File: src/rtl/user_obi_arb_pkg.sv
// Shared types and limits for the user-domain OBI arbiter.
// Also carries a default OBI config and request/response structs so the arbiter builds standalone.
package user_obi_arb_pkg;

  localparam int unsigned MaxNumMgr   = 16;
  localparam int unsigned MaxMaxTrans = 8;

  typedef logic [$clog2(MaxNumMgr)-1:0] mgr_idx_t;

  typedef enum logic {
    UNLOCKED = 1'b0,
    LOCKED   = 1'b1
  } arb_state_e;

  typedef struct packed {
    int unsigned AddrWidth;
    int unsigned DataWidth;
    int unsigned IdWidth;
  } obi_cfg_t;

  localparam obi_cfg_t ObiDefaultConfig = '{AddrWidth: 32, DataWidth: 32, IdWidth: 1};

  typedef struct packed {
    logic [31:0] addr;
    logic        we;
    logic [3:0]  be;
    logic [31:0] wdata;
    logic [0:0]  aid;
  } obi_a_chan_t;

  typedef struct packed {
    logic        req;
    obi_a_chan_t a;
  } obi_req_t;

  typedef struct packed {
    logic [31:0] rdata;
    logic [0:0]  rid;
    logic        err;
  } obi_r_chan_t;

  typedef struct packed {
    logic        gnt;
    logic        rvalid;
    obi_r_chan_t r;
  } obi_rsp_t;

endpackage

File: src/rtl/user_obi_arb_idfifo.sv
// FIFO of manager indices recording issue order of outstanding OBI transactions.
module user_obi_arb_idfifo #(
  parameter int unsigned Depth = 2,
  parameter int unsigned Width = 2
) (
  input  logic             i_clk,
  input  logic             i_rst,
  input  logic             i_push,
  input  logic [Width-1:0] i_data,
  input  logic             i_pop,
  output logic             o_full,
  output logic             o_empty,
  output logic [Width-1:0] o_head
);

  localparam int unsigned PtrW = (Depth > 1) ? $clog2(Depth) : 1;
  localparam int unsigned CntW = $clog2(Depth + 1);

  logic [Width-1:0] r_mem [Depth];
  logic [PtrW-1:0]  r_wptr, r_rptr;
  logic [CntW-1:0]  r_cnt;
  logic             w_push, w_pop;

  assign o_full  = (r_cnt == CntW'(Depth));
  assign o_empty = (r_cnt == '0);
  assign o_head  = r_mem[r_rptr];
  assign w_push  = i_push & ~o_full;
  assign w_pop   = i_pop & ~o_empty;

  always_ff @(posedge i_clk or posedge i_rst) begin
    if (i_rst) begin
      r_wptr <= '0;
      r_rptr <= '0;
      r_cnt  <= '0;
    end else begin
      if (w_push) r_wptr <= (r_wptr == PtrW'(Depth - 1)) ? '0 : r_wptr + 1'b1;
      if (w_pop)  r_rptr <= (r_rptr == PtrW'(Depth - 1)) ? '0 : r_rptr + 1'b1;
      if (w_push && !w_pop)      r_cnt <= r_cnt + 1'b1;
      else if (!w_push && w_pop) r_cnt <= r_cnt - 1'b1;
    end
  end

  always_ff @(posedge i_clk) begin
    if (w_push) r_mem[r_wptr] <= i_data;
  end

endmodule

File: src/rtl/user_obi_arbiter.sv
// Zero-latency round-robin arbiter sharing one OBI subordinate among NumMgr managers.
// Define USER_OBI_ARB_PRIO_EN to give manager 0 fixed priority over the round-robin group.
module user_obi_arbiter
  import user_obi_arb_pkg::*;
#(
  parameter obi_cfg_t    ObiCfg    = ObiDefaultConfig,
  parameter type         obi_req_t = user_obi_arb_pkg::obi_req_t,
  parameter type         obi_rsp_t = user_obi_arb_pkg::obi_rsp_t,
  parameter int unsigned NumMgr    = 4,
  parameter int unsigned MaxTrans  = 2
) (
  input  logic                    clk_i,
  input  logic                    rst_i,
  input  obi_req_t [NumMgr-1:0]   mgr_req_i,
  output obi_rsp_t [NumMgr-1:0]   mgr_rsp_o,
  output obi_req_t                sbr_req_o,
  input  obi_rsp_t                sbr_rsp_i,
  output logic                    spurious_o
);

  localparam int unsigned IdxW = (NumMgr > 1) ? $clog2(NumMgr) : 1;
  typedef logic [IdxW-1:0] idx_t;

  if (NumMgr < 2 || NumMgr > MaxNumMgr || MaxTrans < 1 || MaxTrans > MaxMaxTrans ||
      ObiCfg.DataWidth == 0) begin : g_param_err
    $error("user_obi_arbiter: unsupported parameterisation");
  end

  arb_state_e r_state;
  idx_t       r_rr, r_lock_idx, w_win, w_head, w_rr_nxt;
  logic       r_spurious, w_any, w_hs, w_pop, w_full, w_empty;

  // A pending-but-ungranted request pins the winner so the A channel stays stable.
  always_comb begin
    int unsigned k;
    w_win = '0;
    w_any = 1'b0;
    k     = 0;
    if (r_state == LOCKED) begin
      w_win = r_lock_idx;
      w_any = mgr_req_i[r_lock_idx].req;
    end else if (!w_full) begin
`ifdef USER_OBI_ARB_PRIO_EN
      if (mgr_req_i[0].req) begin
        w_win = '0;
        w_any = 1'b1;
      end
`endif
      for (int unsigned i = 0; i < NumMgr; i++) begin
        k = (int'(r_rr) + i) % NumMgr;
`ifdef USER_OBI_ARB_PRIO_EN
        if (!w_any && k != 0 && mgr_req_i[idx_t'(k)].req) begin
`else
        if (!w_any && mgr_req_i[idx_t'(k)].req) begin
`endif
          w_win = idx_t'(k);
          w_any = 1'b1;
        end
      end
    end
  end

  always_comb begin
    w_rr_nxt = (w_win == idx_t'(NumMgr - 1)) ? '0 : w_win + 1'b1;
`ifdef USER_OBI_ARB_PRIO_EN
    if (w_rr_nxt == '0) w_rr_nxt = idx_t'(1);
`endif
  end

  assign w_hs  = w_any & sbr_rsp_i.gnt;
  assign w_pop = sbr_rsp_i.rvalid & ~w_empty;

  user_obi_arb_idfifo #(
    .Depth (MaxTrans),
    .Width (IdxW)
  ) u_idfifo (
    .i_clk   (clk_i),
    .i_rst   (rst_i),
    .i_push  (w_hs),
    .i_data  (w_win),
    .i_pop   (w_pop),
    .o_full  (w_full),
    .o_empty (w_empty),
    .o_head  (w_head)
  );

  always_ff @(posedge clk_i or posedge rst_i) begin
    if (rst_i) begin
      r_state    <= UNLOCKED;
      r_lock_idx <= '0;
      r_rr       <= '0;
      r_spurious <= 1'b0;
    end else begin
      if (w_hs) r_rr <= w_rr_nxt;
      if (sbr_rsp_i.rvalid && w_empty) r_spurious <= 1'b1;
      if (r_state == UNLOCKED) begin
        if (w_any && !sbr_rsp_i.gnt) begin
          r_state    <= LOCKED;
          r_lock_idx <= w_win;
        end
      end else if (w_hs) begin
        r_state <= UNLOCKED;
      end
    end
  end

  always_comb begin
    sbr_req_o = '0;
    mgr_rsp_o = '0;
    if (w_any) begin
      sbr_req_o.req = 1'b1;
      sbr_req_o.a   = mgr_req_i[w_win].a;
      mgr_rsp_o[w_win].gnt = sbr_rsp_i.gnt;
    end
    // Responses with nothing outstanding are dropped, never routed.
    if (w_pop) begin
      mgr_rsp_o[w_head].rvalid = 1'b1;
      mgr_rsp_o[w_head].r      = sbr_rsp_i.r;
    end
  end

  assign spurious_o = r_spurious;

endmodule
File: config.mk
export PLATFORM = asap7
export DESIGN_NAME = user_obi_arbiter
export DESIGN_NICKNAME = d
export VERILOG_FILES = /design/src/rtl/user_obi_arb_pkg.sv /design/src/rtl/user_obi_arb_idfifo.sv /design/src/rtl/user_obi_arbiter.sv
export SDC_FILE = /design/constraint.sdc
export NUM_CORES = 1
export LEC_CHECK = 0
export ABC_AREA = 1
export CAP_MARGIN = 25
export CORE_AREA = 1 1 17.3 17.5
export CORNER = BC
export CTS_BUF_LIST = BUFx2_ASAP7_75t_R BUFx4_ASAP7_75t_R BUFx8_ASAP7_75t_R
export CTS_CLUSTER_DIAMETER = 20
export DETAILED_ROUTE_END_ITERATION = 7
export DIE_AREA = 0 0 18.3 18.5
export DONT_BUFFER_PORTS = 1
export MAX_ROUTING_LAYER = M5
export PLACE_DENSITY = 0.62
export SLEW_MARGIN = 20
export SYNTH_ARGS = -nofsm -noshare
export SYNTH_HDL_FRONTEND = slang
export SYNTH_SLANG_ARGS = --single-unit
File: constraint.sdc
# times in ps, capacitances in fF
create_clock -name clk_i -period 570 [get_ports clk_i]
set_clock_uncertainty 15 [all_clocks]
set_input_delay 85.5 -clock clk_i [delete_from_list [all_inputs] [get_ports clk_i]]
set_output_delay 85.5 -clock clk_i [all_outputs]
set_load 1 [all_outputs]
==> results.md, run 1 <==
* Largest net degree at the start of global routing at 72
* Most frequent CP cell: NOR2x1
* Clk sinks at 14
* Endpoints failing hold at 0
* CP max stage delay at 84 ps
* Worst reg2reg path depth at 11
* Max Transition Viols Final at 0
* Worst-path cell chain: INVx2 > NAND2x1 > NAND2x1 > NOR2x1 > NAND2x1 > NOR2x1 > NOR2x1 > OAI21x1 > BUFx6f > NOR2x1 > OAI21x1 > AOI21x1
* Core Rows at 60
* Share of cells above drive strength 1 at ~17%
* Diodes inserted at 0
* Yosys warns at 1
* RSZ-0062 raised after global routing: false
* Die Ht at 18.5 µm
* CTS tree: done
* R2r setup slk at 201 ps
* Synth Register Bits at 14
* Area of the core at ~260 µm²
* Final cycle utilization of the critical path at 90.2%
* Slew HR at around two fifths
* Worst Setup Start Kind: flop
* Via-to-Cell Ratio at 7.31
* Final hold slack at 30.8 ps
* Synth Area per Inst at 0.0895 µm²
* # fillers at roughly 1.4k
* Kind of critical path: flop to output pin
* Starting Density at 39.5%
* Total negative setup slack at 0 ps
* H-tree Lvls at 1
* Die Area at 339 µm²
* M3 wire length at 1190 µm
* Clk slew on worst S/H paths at 13 ps
* Worst setup margin at 56.0 ps
* Chip Width at 18.3 µm
* Max Root-Sink Buffers at 2
* Slowest-stage cell, CP: DFFASRHQNx1
* Peak Freq at 1.95 GHz
* Endpoint class of the critical path: output pin
* Critical Path Start: r_rr[0]$_DFFE_PP0P_
* WP data arrival at 413 ps
* Boundary Pins at about 540
* Dpl ws at roughly 130 ps
* Register area share after synthesis at approximately 4.8%
* First-pass GRT wire length at 4630 µm
* Tot GR Track Use at a little over an eighth
* Commonest cells after routing, fill and taps aside: 304 x INVx1, 219 x AOI21x1, 175 x NOR2x1, 154 x OAI21x1, 140 x AND2x2
* CTS buffer count at 3
* DP HPWL at 2680 µm
* DR WL/cell at 2.54 µm
* Yosys cell types at 24
* Critical path endpoint: sbr_req_o[62]
* CTS resizes at 0
* Worst EP required at 470 ps
* Placed Cells at around 1.2k
* Via count at ~9k
* WP depth at 12
* Setup Fix Bufs, Post-CTS at 0
* Remaining DRCs at 0
* Most common cell after layout, fill and taps aside: INVx1
* Least-Margin Pin Slew at 189 ps
* Critical path fanouts, max at 57
* # setup viols final at 0
* HP Class: flop to flop
* DRT iter0 DRCs at 174
* Vias in the first global route at 8707
* PortBufs at 0
* Syn-to-layout area delta at -0.141%
* 1st-pass router iterations at 2
* Max-Cap Viols at 0
* Cell family with most CP delay: simple AND/OR/NAND/NOR gates
* Hold-fix buffers, CTS at 0
* Final #Nets at 1439
* Antenna-violating nets left at 0
* Mapped Cells at 1161
* Outcome: finished clean
* Placer congestion estimate at a little under 0.7
* CP Buf/Inv Count at 2
* Overflow after GRT at 0
* WL M2 at about 1100 µm
* Worst reg2reg path endpoint: r_rr[1]$_DFFE_PP0P_
* Root Driver: BUFx4
* Routed wl M4 at 448 µm
* Finished Layout Cells at 1235
* WL final at 3140 µm
* Worst-Skew Late Latency at 37 ps
* FF-to-FF Start: r_rr[0]$_DFFE_PP0P_
* Min cycle time layout at 514 ps
* Mapped Area at 104 µm²
## cell usage after synthesis (all sizes together)
master,n,area (µm²)
DFFHQN,4,1.17
OA21,6,0.612
AND3,5,0.437
NOR3,2,0.321
NOR2,176,15.4
NAND2,37,3.35
TIEHI,1,0.0437
AOI21,219,25.5
AO21,10,0.875
INV,306,13.4
XNOR2,1,0.160
DFFASRHQN,10,3.79
OAI21,154,18.0
XOR2,4,0.642
BUF,84,7.61
AND2,140,12.2
NAND3,2,0.321
## per-stage QoR
step	utilization, %	instance area, µm²
final	39.4	104
after global routing	39.4	104
after CTS	39.4	104
after detailed placement	39.3	103
after global placement	39.2	103
after floorplan	-	104
## how the worst min path moves through the flow
| stage | end | start | cells after the start | slack, ps |
|---|---|---|---|---|
| floorplan | u_idfifo.r_mem[1][1]$_DFFE_PP_ | u_idfifo.r_mem[1][1]$_DFFE_PP_ | 2 | 29 |
| global placement | u_idfifo.r_mem[0][1]$_DFFE_PP_ | u_idfifo.r_mem[0][1]$_DFFE_PP_ | 2 | 30 |
| detailed placement | u_idfifo.r_mem[0][1]$_DFFE_PP_ | u_idfifo.r_mem[0][1]$_DFFE_PP_ | 2 | 30 |
| CTS | u_idfifo.r_mem[0][1]$_DFFE_PP_ | u_idfifo.r_mem[0][1]$_DFFE_PP_ | 2 | 31 |
| global route | u_idfifo.r_mem[0][1]$_DFFE_PP_ | u_idfifo.r_mem[0][1]$_DFFE_PP_ | 2 | 31 |
| finish | u_idfifo.r_mem[0][1]$_DFFE_PP_ | u_idfifo.r_mem[0][1]$_DFFE_PP_ | 2 | 31 |
## layer usage
layer / vias up / track usage, % / part of all wire [%]
M7: - / - / 0
M6: 0 / - / 0
M5: 0 / 6.82 / 12
M4: 365 / 5.92 / 14
M3: 837 / 16.8 / 38
M2: 4439 / 23.2 / 35
M1: 3388 / - / -
## state kept, by name, summed over array words and instances, names as in the netlist
signal and cells:
u_idfifo.r_cnt 2, u_idfifo.r_mem 4, r_rr 2, u_idfifo.r_wptr 1, spurious_o 1, r_state 1, u_idfifo.r_rptr 1, r_lock_idx 2
## logic make-up (layout without fill, tap and decap cells)
| group | count (synthesis) | after routing | synth area share (%) |
|---|---|---|---|
| DFF | 14 | 14 | 4.77 |
| and+or+nand+nor | 362 | 362 | 30.9 |
| buffers and inverters | 390 | 335 | 20.2 |
| other | 1 | 10 | 0.0421 |
| AOI/OAI and AO/OA | 389 | 389 | 43.3 |
| xor gates and xnor gates | 5 | 5 | 0.772 |
## final cells by class
cell class	count	area (µm²)	share of cell area (%)
inverters	306	13.4	12.9
well taps	120	3.50	3.37
multi-input cells	756	78.0	75.2
flip-flops and latches	14	4.96	4.78
tie cells	10	0.437	0.422
repair buffers	26	3.09	2.98
clock buffers	3	0.306	0.295
## worst reg2reg max path, stage delays in order (launching register included)
cell and delay, ps:
DFFASRHQNx1 86, INVx2 35, NAND2x1 24, NAND2x1 14, NOR2x1 17, NAND2x1 12
OAI21x1 12, NOR3x1 13, OAI21x1 61, BUFx3 46, OAI21x1 12, OAI21x1 11
Power of run 1 is left out: the tool's default activity adds up to more than one toggle a clock period on the data nets, which glitch-free logic cannot reach.
==> run 2, diff against run 1 <==
CORE_AREA = 1.2 1.2 17.1 17.3   (was 1 1 17.3 17.5)
PLACE_DENSITY = 0.65   (was 0.62)
SYNTH_HIERARCHICAL = 1   (was default)
SYNTH_MINIMUM_KEEP_SIZE = 0   (was default)
==> run 2 against run 1 <==
  * Flip-flop and latch count is the same
  * Register-to-register slack lost 16 ps
  * Die area stayed put
  * Routed wire length up 8.3%
  * Largest cell class unchanged
  * Synthesized cell count increased by 0.26%
  * Final area rose by 0.35%
  * Non-clock buffer count up 3
  * Sequential share of layout area about the same
  * Via count barely moved
==> results.md, run 2 <==
* Outcome: finished clean
* Largest area contributor in the netlist: AOI21x1
* Post-synthesis async set-or-reset flop share at 71.4% (unchanged)
* WL M2 at 1080 µm (-2.0%)
* DR top layer: M5
* Max Transition Viols Final at 0 (unchanged)
* R2r setup slk at 185 ps (-16 ps)
* WL final at 3400 µm (+8.3%)
* CP Buf/Inv Count at 3 (+1)
* Least-Margin Pin Slew at 191 ps (+2.48 ps)
* Worst reg2reg path depth at 13 (+2)
* Max Root-Sink Buffers at 2 (unchanged)
* Synth area leaders: AOI21x1 24%, OAI21x1 18%, NOR2x1 14%, INVx1 13%, AND2x2 12%
* Antenna-violating nets left at 0 (unchanged)
* Commonest cells after routing, fill and taps aside: 307 x INVx1, 220 x AOI21x1, 172 x NOR2x1, 159 x OAI21x1, 138 x AND2x2
* Share of cells above drive strength 1 at 17.1% (+0.33 points)
* Most common cell after layout, fill and taps aside: INVx1
* Critical path fanouts, max at 32 (-44%)
* Leakage at 55.5 nW
* Diodes inserted at 0 (unchanged)
* Worst Setup Start Kind: flop
* PortBufs at 0 (unchanged)
* Remaining DRCs at 0 (unchanged)
* HP Class: input pin to asynchronous set/reset pin
* Min cycle time layout at 498 ps (-16.1 ps)
* Routed wl M4 at 489 µm (+9.2%)
* Final #Nets at 1440 (+0.069%)
* Most frequent cell after synthesis: INVx1
* Yosys cell types at 28 (+17%)
* Chip Width at 18.3 µm (unchanged)
* Register area share after synthesis at 4.72% (-0.048 points)
* CP max stage delay at 81 ps (-3 ps)
* Vias in the first global route at 8635 (-0.83%)
* Finished Cell Area at 104 µm² (+0.35%)
* Final cycle utilization of the critical path at 87.4% (-2.8 points)
* Via-to-Cell Ratio at 7.31 (about the same)
* Max-Cap Viols at 0 (unchanged)
* Root Driver: BUFx4
* DP HPWL at 2980 µm (+11%)
* Mapped Area at 105 µm² (+1.0%)
* Placed cell area at 104 µm² (+0.18%)
* Yosys warns at 33 (+32)
* Core Rows at 59 (-1.7%)
* Worst-path cell chain: INVx2 > NAND2x1 > NAND2x1 > INVx1 > NAND2x1 > NOR2x1 > NAND2x2 > NAND2x2 > NAND2x2 > BUFx6f > AOI21x1 > OAI21x1 > AOI21x1
* Tot GR Track Use at 15.0% (+1.3 points)
* Area share of the largest cell type after synthesis at 24.4% (-0.13 points)
* Slew HR at 40.3% (-0.78 points)
* Multi-input combinational cell area at 78.0 µm² (about the same)
* CTS resizes at 0 (unchanged)
* Via count at 9025 (-0.044%)
* CTS buffer count at 3 (unchanged)
* CTS tree: done
* Die Ht at 18.5 µm (unchanged)
* Mapped Cells at 1164 (+0.26%)
* Power density over the cells at 20200 mW/mm²
* Max reg flops at 4 (unchanged)
* WP data arrival at 397 ps (-16 ps)
* Worst EP required at 470 ps (about the same)
* Clk slew on worst S/H paths at 14 ps (about the same)
* Boundary Pins at 538 (unchanged)
* Endpoints failing hold at 0 (unchanged)
* Cell family with most CP delay: simple AND/OR/NAND/NOR gates
* RSZ-0062 raised after global routing: false
* 1st-pass router iterations at 2 (unchanged)
* Die Area at 339 µm² (unchanged)
* Worst-Skew Late Latency at 37 ps (about the same)
* Worst reg2reg path endpoint: r_rr[1]$_DFFE_PP0P_
* Placer congestion estimate at 0.650 (-5.9%)
* DRT iter0 DRCs at 189 (+8.6%)
* Setup Fix Bufs, Post-CTS at 0 (unchanged)
* Power Total at 0.00210 W
* Endpoint class of the critical path: output pin
* Synth Register Bits at 14 (unchanged)
* FF+latch area at 4.96 µm² (unchanged)
* Largest reg by FF count: u_idfifo/r_mem
* FF-to-FF Start: r_rr[0]$_DFFE_PP0P_
* Kind of critical path: flop to output pin
* Total negative setup slack at 0 ps (unchanged)
* Ys flop type: DFFASRHQNx1
* Area of the core at 252 µm² (-4.3%)
* Clk sinks at 14 (unchanged)
* Max rail drop VDD at ~4.8 mV
* # setup viols final at 0 (unchanged)
* Slowest-stage cell, CP: DFFASRHQNx1
* # fillers at 1334 (-3.7%)
* DR WL/cell at 2.75 µm (+8.3%)
* M3 wire length at 1450 µm (+21%)
* Starting Density at 41.6% (+2.2 points)
* H-tree Lvls at 1 (unchanged)
* First-pass GRT wire length at 4990 µm (+7.7%)
* Final hold slack at 20.5 ps (-10.3 ps)
* Top cells by count, synth: 308 x INVx1, 220 x AOI21x1, 172 x NOR2x1, 159 x OAI21x1, 138 x AND2x2
* Overflow after GRT at 0 (unchanged)
* Largest net degree at the start of global routing at 75 (+4.2%)
* Peak Freq at 2.01 GHz (+3.2%)
* Synth Area per Inst at 0.0902 µm² (+0.75%)
* Hold-fix buffers, CTS at 0 (unchanged)
* Syn-to-layout area delta at -0.792%
==> run 2: cell types whose count changed after synthesis, moves of 6 or more <==
| cell | previous run | this run |
|---|---|---|
| BUFx4f | 9 | 2 |
| NAND2x1 | 35 | 17 |
| NAND2x2 | 2 | 8 |
| BUFx3 | 23 | 31 |
==> run 2: kinds of logic after synthesis <==
logic type                Yosys count  share of synthesized area [%]
buffers and inverters             399                           21.0
DFF                                14                           4.72
other                               2                         0.0833
and+or+nand+nor                   349                           29.9
AOI/OAI and AO/OA                 395                           43.5
xor gates and xnor gates            5                          0.792
==> run 2: where the power goes <==
group	internal [W]	total (W)	switching (W)
clock network	0.0000204	0.0000331	0.0000127
logic	0.000646	0.00198	0.00133
registers	0.0000634	0.0000946	0.0000312
total	0.000730	0.00210	0.00137
==> run 2: how the worst max path moves through the flow <==
stage,startpoint,to,slack [ps],depth (start not counted)
after detailed placement,r_rr[0]$_DFFE_PP0P_,sbr_req_o[21],118,12
after global routing,r_rr[0]$_DFFE_PP0P_,sbr_req_o[18],54,13
after CTS,r_rr[0]$_DFFE_PP0P_,sbr_req_o[21],76,13
after global placement,r_rr[0]$_DFFE_PP0P_,sbr_req_o[28],122,12
final,r_rr[0]$_DFFE_PP0P_,sbr_req_o[14],72,13
after floorplan,mgr_req_i[70],sbr_req_o[19],216,13
==> run 2: final cells by class <==
| cell class | count | share of cell area [%] |
|---|---|---|
| Sequential cell | 14 | 4.76 |
| Clock buffer | 4 | 0.462 |
| Multi-Input combinational cell | 749 | 74.9 |
| Tie cell | 10 | 0.420 |
| Tap cell | 118 | 3.30 |
| Inverter | 311 | 13.1 |
| Timing Repair Buffer | 29 | 3.00 |
==> run 2: through the flow <==
step / util (%) / instances / setup slack, ps
3_3_place_gp: 41.1 / 1231 / 122
5_1_grt: 41.3 / 1235 / 53.5
3_5_place_dp: 41.1 / 1231 / 118
4_1_cts: 41.3 / 1235 / 76.3
6_report: 41.3 / 1235 / 72.1
2_1_floorplan: - / 1172 / 216
==> run 2: metal layers <==
metal / track usage [%] / vias to the layer above
M1: - / 3392
M2: 22.4 / 4517
M3: 21.5 / 855
M4: 6.31 / 261
M5: 6.58 / 0
M6: - / 0
M7: - / -
(Power assumes the default switching activity.)
